**src/rtl/queue_arbiter.sv**
```systemverilog
// Eight-entry circular queue whose single write port is shared by two
// requesters under round-robin arbitration, with a registered pop port.
module queue_arbiter #(
    parameter int DW = 4,
    parameter int AW = 3
) (
    input  logic          clk,
    input  logic          rst,
    input  logic          push_req0,
    input  logic [DW-1:0] push_data0,
    output logic          push_gnt0,
    input  logic          push_req1,
    input  logic [DW-1:0] push_data1,
    output logic          push_gnt1,
    input  logic          pop_req,
    output logic          pop_valid,
    output logic [DW-1:0] pop_data,
    output logic          full,
    output logic          empty,
    output logic [AW:0]   count,
    output logic          prio
);

    localparam int DEPTH = 1 << AW;
    localparam logic [AW:0]   CNT_FULL = (AW+1)'(DEPTH);
    localparam logic [AW:0]   CNT_ONE  = 1;
    localparam logic [AW-1:0] PTR_ONE  = 1;

    logic [DW-1:0] mem [DEPTH];
    logic [AW-1:0] head;
    logic [AW-1:0] tail;
    logic          push_en;
    logic          pop_en;
    logic [DW-1:0] push_word;

    assign full  = (count == CNT_FULL);
    assign empty = (count == '0);

    // Handshake: a requester holds req/data until it sees its gnt in the same
    // cycle; the write happens on that edge. A pop with pop_req & ~empty is
    // accepted on the edge and pop_valid/pop_data follow for one cycle.
    always_comb begin
        push_gnt0 = 1'b0;
        push_gnt1 = 1'b0;
        if (rst && !full) begin
            if (push_req0 && push_req1) begin
                if (prio) push_gnt1 = 1'b1;
                else      push_gnt0 = 1'b1;
            end else if (push_req0) begin
                push_gnt0 = 1'b1;
            end else if (push_req1) begin
                push_gnt1 = 1'b1;
            end
        end
    end

    assign push_en   = push_gnt0 | push_gnt1;
    assign push_word = push_gnt1 ? push_data1 : push_data0;
    assign pop_en    = pop_req & ~empty;

    always_ff @(posedge clk or negedge rst) begin
        if (!rst) begin
            head      <= '0;
            tail      <= '0;
            count     <= '0;
            prio      <= 1'b0;
            pop_valid <= 1'b0;
            pop_data  <= '0;
            for (int i = 0; i < DEPTH; i++) mem[i] <= '0;
        end else begin
            if (push_en) begin
                mem[tail] <= push_word;
                tail      <= tail + PTR_ONE;
                // The loser of this grant is favoured next time.
                prio      <= push_gnt0;
            end
            pop_valid <= pop_en;
            if (pop_en) begin
                pop_data <= mem[head];
                head     <= head + PTR_ONE;
            end
            case ({push_en, pop_en})
                2'b10:   count <= count + CNT_ONE;
                2'b01:   count <= count - CNT_ONE;
                default: count <= count;
            endcase
        end
    end

endmodule

```
**config.mk**
```make
export PLATFORM = asap7
export DESIGN_NAME = queue_arbiter
export DESIGN_NICKNAME = d
export VERILOG_FILES = /design/src/rtl/queue_arbiter.sv
export SDC_FILE = /design/constraint.sdc
export NUM_CORES = 1
export LEC_CHECK = 0
export ABC_CLOCK_PERIOD_IN_PS = 1130
export BUFFER_PORTS_ARGS = -buffer_cell BUFx3_ASAP7_75t_R
export CAP_MARGIN = 20
export CORE_ASPECT_RATIO = 2
export CORE_MARGIN = 1
export CORE_UTILIZATION = 52
export CORNER = WC
export DETAILED_ROUTE_END_ITERATION = 12
export PLACE_DENSITY_LB_ADDON = 0.15
export SYNTH_ARGS = -nofsm -noshare
export SYNTH_HDL_FRONTEND = slang
export SYNTH_SLANG_ARGS = --single-unit
```
**constraint.sdc**
```tcl
# times in ps, capacitances in fF
create_clock -name clk -period 1130 [get_ports clk]
set_clock_uncertainty 20 [all_clocks]
set_input_delay 226 -clock clk [delete_from_list [all_inputs] [get_ports clk]]
set_output_delay 226 -clock clk [all_outputs]
set_load 5 [all_outputs]
```
After elaboration in Yosys (flattened, before gate mapping)
Cells that the tools add are included.
- bits in registers: 48
- output and inout port bits: 14
- logic and storage cells: 52
- mux-type cells: 17
- $add $sub $neg: 4
- bitwise operators: 5
- eq/ne operators: 3
- order comparisons: 3
- reduce and logical (&&, ||, !) cells: 6
- operators by type and width (operator ; number):
    bitwise mux 32 bit ; 1
    two-way mux 4 bit ; 4
    binary-select mux 4 bit (select 3 bit) ; 1
    demux 4 bit (select 3 bit) ; 1
    two-way mux 1 bit ; 9
    greater-or-equal comparator 4 bit, second input constant ; 2
    NOT 3 -> 4 bit ; 2
    one-hot mux 4 bit (2 select lines) ; 1
    adder 3 x 1 -> 3 bit, second input constant ; 2
    adder 4 x 1 -> 4 bit, second input constant ; 1
    equality test 4 bit, second input constant ; 1
    logical NOT 4 bit ; 1
    less-than comparator 4 x 1 -> 1 bit, second input constant ; 1
    subtractor 4 x 1 -> 4 bit, second input constant ; 1
    logical AND 1 bit ; 3
    equality test 2 x 1 -> 1 bit, second input constant ; 1
    equality test 2 bit, second input constant ; 1
    nonzero test 2 bit ; 1
    AND 1 bit ; 1
    logical NOT 1 bit ; 1
    NOT 1 bit ; 1
    bitwise OR 1 bit ; 1

Logic depth before layout (Yosys ltp)
Gate-level depths: netlist (run 1).
- depth after elaboration: 7
- depth in mapped cells: 10

Worst setup path after synthesis (run 1)
No wires, ideal clock.
- path type: input-to-output
- from: in rst
- to: out push_gnt0
- path slack: 531.1 ps
- arrival: 352.9 ps
- path buffers: 1
- cell stages on the path: 3
- data required time: 884.0 ps
- cell sequence: OA21x2 -> OA211x2 -> BUFx2
- word-level cells in the longest chain between the ends: 2
- RTL lines (what ; RTL line ; text):
    from (decl) ; 8 ; input logic rst,
    logical AND 1 bit ; 45 ; if (rst && !full) begin
    two-way mux 1 bit ; 45 ;
    to (decl) ; 11 ; output logic push_gnt0,
No other way between the ends.

Worst setup path in the final report (run 1)
- from: in rst
- to: out push_gnt1
- word-level cells in the longest chain between the ends: 2
- RTL lines (what ; RTL line ; text):
    logical AND 1 bit ; 45 ;
    two-way mux 1 bit ; 45 ;
    to (decl) ; 14 ; output logic push_gnt1,
No other way between the ends.

==> results.toml, run 1 <==
[worst_hold_path]
hold_end = "mem[16]"
holdPathStages = 2
hold_path.startpoint = "mem[16]"
hp-class = "flop to flop"

[clock_tree]
ctsRootBufferMaster = "BUFx4_ASAP7_75t_R"
post_cts.repair.setup_buffers = 0
tritoncts = "done"
cts_max_path_buffers = 2
cts_num_sinks = 48
cts-htree-levels = 2
cts_inserted_buffers = 5
clock_latency_ps = 84
clock_transition_at_path_regs_ps = 40
hold_buffers = 0
cts_repair_resize_count = 0

[setup_path]
crit_path_dat_ps = 454
reg_to_reg_critical_path_startpoint = "count[1]"
worst-r2r-setup-slack_ps = 586
worst-r2r-cell-count = 7
path_class = "input port to output port"
crit_fanout = 33
setup.worst_path.start_class = "input port"
worstReg2RegEnd = "count[2]"
cp.required_ps = 884
critPathCaptureType = "output port"

[global_route]
grt-ovfl-total = 0
grt_use_m4_pct = 2.09
grt_pass1_wl_um = 1110
grt_max_degree = 34
grt.busiest_layer = "M3"
global_route.usage.total_pct = 7.75
global_route.usage.m3_pct = 18.4
groute.layer.m2.usage_pct = 13.9
grt_pass1_vias = 2357

[routing]
violation_count_after_the_first_detailed_routing_iteration = 35
avgViaCountPerCell = 5.81
wl_m4_um = 35
dr_total_vias = 2387
drc = 0
detail_route.wl_per_cell_um = 1.62
postRouteAntennaNets = 0
first_pass_iters = 3
routed_wl_um = 666
route.m3.wl_um = 387
drt-m2-wl_um = 219

[sta]
final.setup.tns_ps = 0
hold_ws_ps = 81.3
period_needed_ps = 700
grt_setup_unrepaired = "false"
setup_viol = 0
max_freq_mhz = 1430
timing_max_transition_violations_final = 0
slew_headroom_pct = 33.2
period_share_pct = 62.0
hold_viol_final = 0
tightestPinTransition_ps = 214

[floorplan]
floorplan.die.height_um = 14.1
die_area_sq_um = 114
die_w_um = 8.06
core_region_area_sq_um = 71.2
floorplan.io_pins = 27
num_rows = 44
initial_core_util_pct = 53.7

[yosys]
synth_cell_type_count = 27
synth_cells = 258
synth.ff_latch_count = 48
synth_area_sq_um = 38.2
synth.yosys.seq_area_share_pct = 47.6
yosysWarningCount = 1
mean_cell_area_of_the_mapped_netlist_sq_um = 0.148

[placed_design]
detailed_place_hpwl_um = 500
final_gp_congestion = 0.534
port-buffer-count = 26

[power]
leakage_nw = 386
pwr_per_cell_area_nw_per_um2 = 4810
worst_vdd_ir_v = 0.00100

[status]
status = "finished clean"

[final_layout]
fin_nets = 336
layout-area-overhead-vs-synth_pct = 17.1
diodes = 0
layout.filler_cells = 418
fraction_of_final_layout_cells_sized_beyond_drive_strength_1_pct = 34.4

[run]
cap_violations = 0
-- report_power, final --
part	internal, mW	leakage, nW	switching [mW]
Clock	0.00963	13.9	0.0123
Sequential	0.0695	128	0.0195
Combinational	0.0547	244	0.0496
-- through the flow --
| stage | instances | utilization [%] | worst slack, ps | instance area (sq um) | total power, mW |
|---|---|---|---|---|---|
| finish | 411 | 62.9 | 430 | 44.8 | 0.216 |
| global route | 411 | 62.9 | 415 | 44.8 | 0.224 |
| CTS | 411 | 62.9 | 427 | 44.8 | 0.216 |
| detailed placement | 403 | 61.7 | 421 | 43.9 | 0.195 |
| global placement | 403 | 61.7 | 429 | 43.9 | 0.194 |
| floorplan | 305 | - | 531 | 40.3 | 0.180 |
-- layout by cell type, fill, tap and decap left out, drive strengths merged --
| cell type | Yosys | layout |
|---|---|---|
| AND2 | 19 | 19 |
| AND3 | 2 | 2 |
| AND4 | 5 | 5 |
| AO21 | 17 | 17 |
| AOI211 | 4 | 4 |
| BUF | 18 | 35 |
| DFFASRHQN | 48 | 48 |
| FA | 1 | 1 |
| INV | 18 | 19 |
| NAND2 | 46 | 46 |
| NAND3 | 3 | 3 |
| NOR2 | 6 | 6 |
| OA21 | 36 | 36 |
| OA211 | 1 | 1 |
| OAI21 | 3 | 3 |
| OAI22 | 4 | 4 |
| OR2 | 2 | 2 |
| OR3 | 9 | 9 |
| OR4 | 7 | 7 |
| TIEHI | 1 | 48 |
| XNOR2 | 7 | 7 |
| XOR2 | 1 | 1 |
-- metal layers --
layer	vias to the layer above	share of wire, %
M2	1351	33
M3	95	58
M4	17	5.3
M1	924	-
M6	0	0
M7	-	0
M5	0	3.5
-- state kept, by name, indices dropped and copies added, names as in the netlist --
name / cells
mem: 32
count: 4
pop_data: 4
head: 3
tail: 3
pop_valid: 1
prio: 1
-- worst max-delay path: stages --
cell	delay (ps)
BUFx3_ASAP7_75t_R	76
OA21x2_ASAP7_75t_R	65
NAND3x2_ASAP7_75t_R	29
INVx5_ASAP7_75t_R	17
BUFx3_ASAP7_75t_R	36
-- logic make-up after synthesis --
kind of cell	synth area share [%]
adder cells (fa/ha/maj)	0.534
AO/OA/AOI/OAI	18.2
XOR/XNOR	3.35
flip-flops	47.6
AND/OR/NAND/NOR	24.4
other	0.114
buffers and inverters	5.83
-- worst max-delay path by stage --
stage          depth (start not counted)         to  startpoint  slack, ps
3_3_place_gp                           4  push_gnt0         rst        429
5_1_grt                                5  push_gnt1         rst        415
4_1_cts                                5  push_gnt1         rst        427
3_5_place_dp                           8   count[2]         rst        421
2_1_floorplan                          3  push_gnt0         rst        531
6_report                               5  push_gnt1         rst        430
-- synthesized netlist by cell type --
library cell,count,area (sq um)
DFFASRHQNx1_ASAP7_75t_R,48,18.2
NAND2x1_ASAP7_75t_R,46,4.02
OA21x2_ASAP7_75t_R,36,3.67
AND2x2_ASAP7_75t_R,19,1.66
BUFx2_ASAP7_75t_R,15,1.09
INVx1_ASAP7_75t_R,15,0.656
AO21x1_ASAP7_75t_R,13,1.14
OR3x1_ASAP7_75t_R,9,0.787
OR4x1_ASAP7_75t_R,7,0.714
XNOR2x2_ASAP7_75t_R,7,1.12
NOR2x1_ASAP7_75t_R,6,0.525
AND4x1_ASAP7_75t_R,5,0.510
AO21x2_ASAP7_75t_R,4,0.408
AOI211x1_ASAP7_75t_R,4,0.700
OAI22x1_ASAP7_75t_R,4,0.583
BUFx3_ASAP7_75t_R,3,0.262
OAI21x1_ASAP7_75t_R,3,0.350
AND3x1_ASAP7_75t_R,2,0.175
INVx2_ASAP7_75t_R,2,0.117
NAND3x2_ASAP7_75t_R,2,0.583
OR2x2_ASAP7_75t_R,2,0.175
FAx1_ASAP7_75t_R,1,0.204
INVx5_ASAP7_75t_R,1,0.102
NAND3x1_ASAP7_75t_R,1,0.160
OA211x2_ASAP7_75t_R,1,0.117
TIEHIx1_ASAP7_75t_R,1,0.0437
XOR2x2_ASAP7_75t_R,1,0.160
-- cell type report --
class | count | area, sq um | share of cell area [%]
timing repair buffer | 28 | 2.42 | 5.41
clock buffer | 7 | 0.758 | 1.69
sequential | 48 | 18.2 | 40.6
multi-input combinational | 173 | 17.8 | 39.7
clock inverter | 1 | 0.0875 | 0.195
inverter | 18 | 0.875 | 1.95
tap | 88 | 2.57 | 5.73
tie | 48 | 2.10 | 4.69
No activity file was read; power rests on OpenSTA's default activity.
==> run 2: changes to the inputs <==
--- a/config.mk
+++ b/config.mk
@@ -5,7 +5,7 @@
 export SDC_FILE = /design/constraint.sdc
 export NUM_CORES = 1
 export LEC_CHECK = 0
-export ABC_CLOCK_PERIOD_IN_PS = 1130
+export ABC_CLOCK_PERIOD_IN_PS = 710
 export BUFFER_PORTS_ARGS = -buffer_cell BUFx3_ASAP7_75t_R
 export CAP_MARGIN = 20
 export CORE_ASPECT_RATIO = 2
==> constraint.sdc (replaced) <==
# times in ps, capacitances in fF
create_clock -name clk -period 710 [get_ports clk]
set_clock_uncertainty 20 [all_clocks]
set_input_delay 142 -clock clk [delete_from_list [all_inputs] [get_ports clk]]
set_output_delay 142 -clock clk [all_outputs]
set_load 5 [all_outputs]
==> run 2 against run 1 <==
Against the previous run:
- cell count unchanged
- worst setup slack got worse by 290 ps
- first-iteration DRC count decreased by 2.9%
- largest power group unchanged
==> results.toml, run 2 (same netlist as run 1, synthesis figures left out) <==
[clock_tree]
ctsRootBufferMaster = "BUFx4_ASAP7_75t_R"
cts-htree-levels = 2
cts_repair_resize_count = 0
cts_inserted_buffers = 5
post_cts.repair.setup_buffers = 0
cts_max_path_buffers = 2
clock_latency_ps = 84
hold_buffers = 0
cts_num_sinks = 48
tritoncts = "done"
clock_transition_at_path_regs_ps = 40

[sta]
grt_setup_unrepaired = "false"
period_needed_ps = 574
setup_viol = 0
timing_max_transition_violations_final = 0
final.setup.tns_ps = 0
period_share_pct = 80.8
slew_headroom_pct = 31.4
max_freq_mhz = 1740
tightestPinTransition_ps = 220
hold_viol_final = 0

[floorplan]
initial_core_util_pct = 53.7
floorplan.die.height_um = 14.1
die_area_sq_um = 114
die_w_um = 8.06
core_region_area_sq_um = 71.2
num_rows = 44
floorplan.io_pins = 27

[final_layout]
layout.filler_cells = 409
fin_nets = 336
largest_registers = "mem x32, count x4, pop_data x4"
diodes = 0
regMostFlops = "mem"
fraction_of_final_layout_cells_sized_beyond_drive_strength_1_pct = 34.4
commonest_cells_after_routing_fill_and_taps_aside = "DFFASRHQNx1_ASAP7_75t_R, TIEHIx1_ASAP7_75t_R, NAND2x1_ASAP7_75t_R, OA21x2_ASAP7_75t_R, BUFx3_ASAP7_75t_R"
multi_input_comb_area_sq_um = 17.8
largest_register_ff_count = 32
layout-area-overhead-vs-synth_pct = 17.8
area.sequential_sq_um = 18.2
postLayoutCellArea_sq_um = 45.0

[global_route]
global_route.usage.total_pct = 7.88
grt_max_degree = 49
grt-ovfl-total = 0
grt_pass1_wl_um = 1100
grt_pass1_vias = 2266

[routing]
dr_total_vias = 2369
avgViaCountPerCell = 5.76
detail_route.wl_per_cell_um = 1.70
first_pass_iters = 2
postRouteAntennaNets = 0
drc = 0
routed_wl_um = 699
violation_count_after_the_first_detailed_routing_iteration = 34

[power]
pwr_per_cell_area_nw_per_um2 = 7800
worst_vdd_ir_v = 0.00174
leakage_nw = 392

[setup_path]
cp_delay_by_family_top = "flip-flops"
worstPathCellList = "NAND3x2 > OA21x2 > NAND3x2 > INVx5 > BUFx3"
critical_path.slowest_cell = "DFFASRHQNx1_ASAP7_75t_R"
cp.required_ps = 548
crit_buf_inv = 2
cpPeakStageDelay_ps = 132
crit_fanout = 6
worst_path_most_repeated_cell = "NAND3x2_ASAP7_75t_R"
path_class = "flop to output port"
critPathCaptureType = "output port"
crit_path_dat_ps = 412
setup.worst_path.start_class = "flop"

[placed_design]
placed_area_sq_um = 43.9
port-buffer-count = 26
final_gp_congestion = 0.543
detailed_place_hpwl_um = 518

[status]
status = "finished clean"

[run]
cap_violations = 0

[worst_hold_path]
hp-class = "flop to flop"
## run 2: power by group
part | internal [mW] | switching [mW]
Clock | 0.0229 | 0.0193
Sequential | 0.111 | 0.0316
Combinational | 0.0870 | 0.0793
Total | 0.220 | 0.130
## run 2: area by class of cell
| type | instances | area share, % |
|---|---|---|
| repair buffers | 28 | 5.41 |
| tie cells | 48 | 4.66 |
| multi-input cells | 173 | 39.5 |
| flip-flops and latches | 48 | 40.4 |
| well taps | 88 | 5.70 |
| inverters | 18 | 1.94 |
| clock buffers | 8 | 2.43 |
## run 2: final timing paths
kind	start	to	slack [ps]	cells past startpoint
worst min register to register	mem[18]	mem[18]	82	2
worst max-delay path	count[2]	push_gnt1	136	5
worst min-delay path	mem[18]	mem[18]	82	2
min in group asynchronous	rst	mem[21]	101	2
max in group asynchronous	rst	mem[11]	515	2
worst max register to register	count[1]	count[2]	172	7
## run 2: metrics by stage
| step | hold WS, ps | setup slack [ps] | power, mW | util (%) | instances |
|---|---|---|---|---|---|
| 2_1_floorplan | 78.4 | 173 | 0.286 | - | 305 |
| 3_3_place_gp | 81.1 | 169 | 0.309 | 61.7 | 403 |
| 3_5_place_dp | 81.3 | 165 | 0.311 | 61.7 | 403 |
| 4_1_cts | 81.1 | 132 | 0.352 | 63.2 | 411 |
| 5_1_grt | 83.0 | 119 | 0.363 | 63.2 | 411 |
| 6_report | 81.7 | 136 | 0.351 | 63.2 | 411 |
## run 2: per-layer routing
metal  global-route usage [%]  routed length [um]
M2                       13.6                 229
M3                       19.4                 413
M4                       1.84                  34
M5                       2.97                  20
M6                          0                   0
M7                          0                   0
## run 2: worst min-delay path: cells and delay by family (launching register included)
family | cells | cell delay, ps
flops | 1 | 90
simple gates | 1 | 17
compound gates | 1 | 24
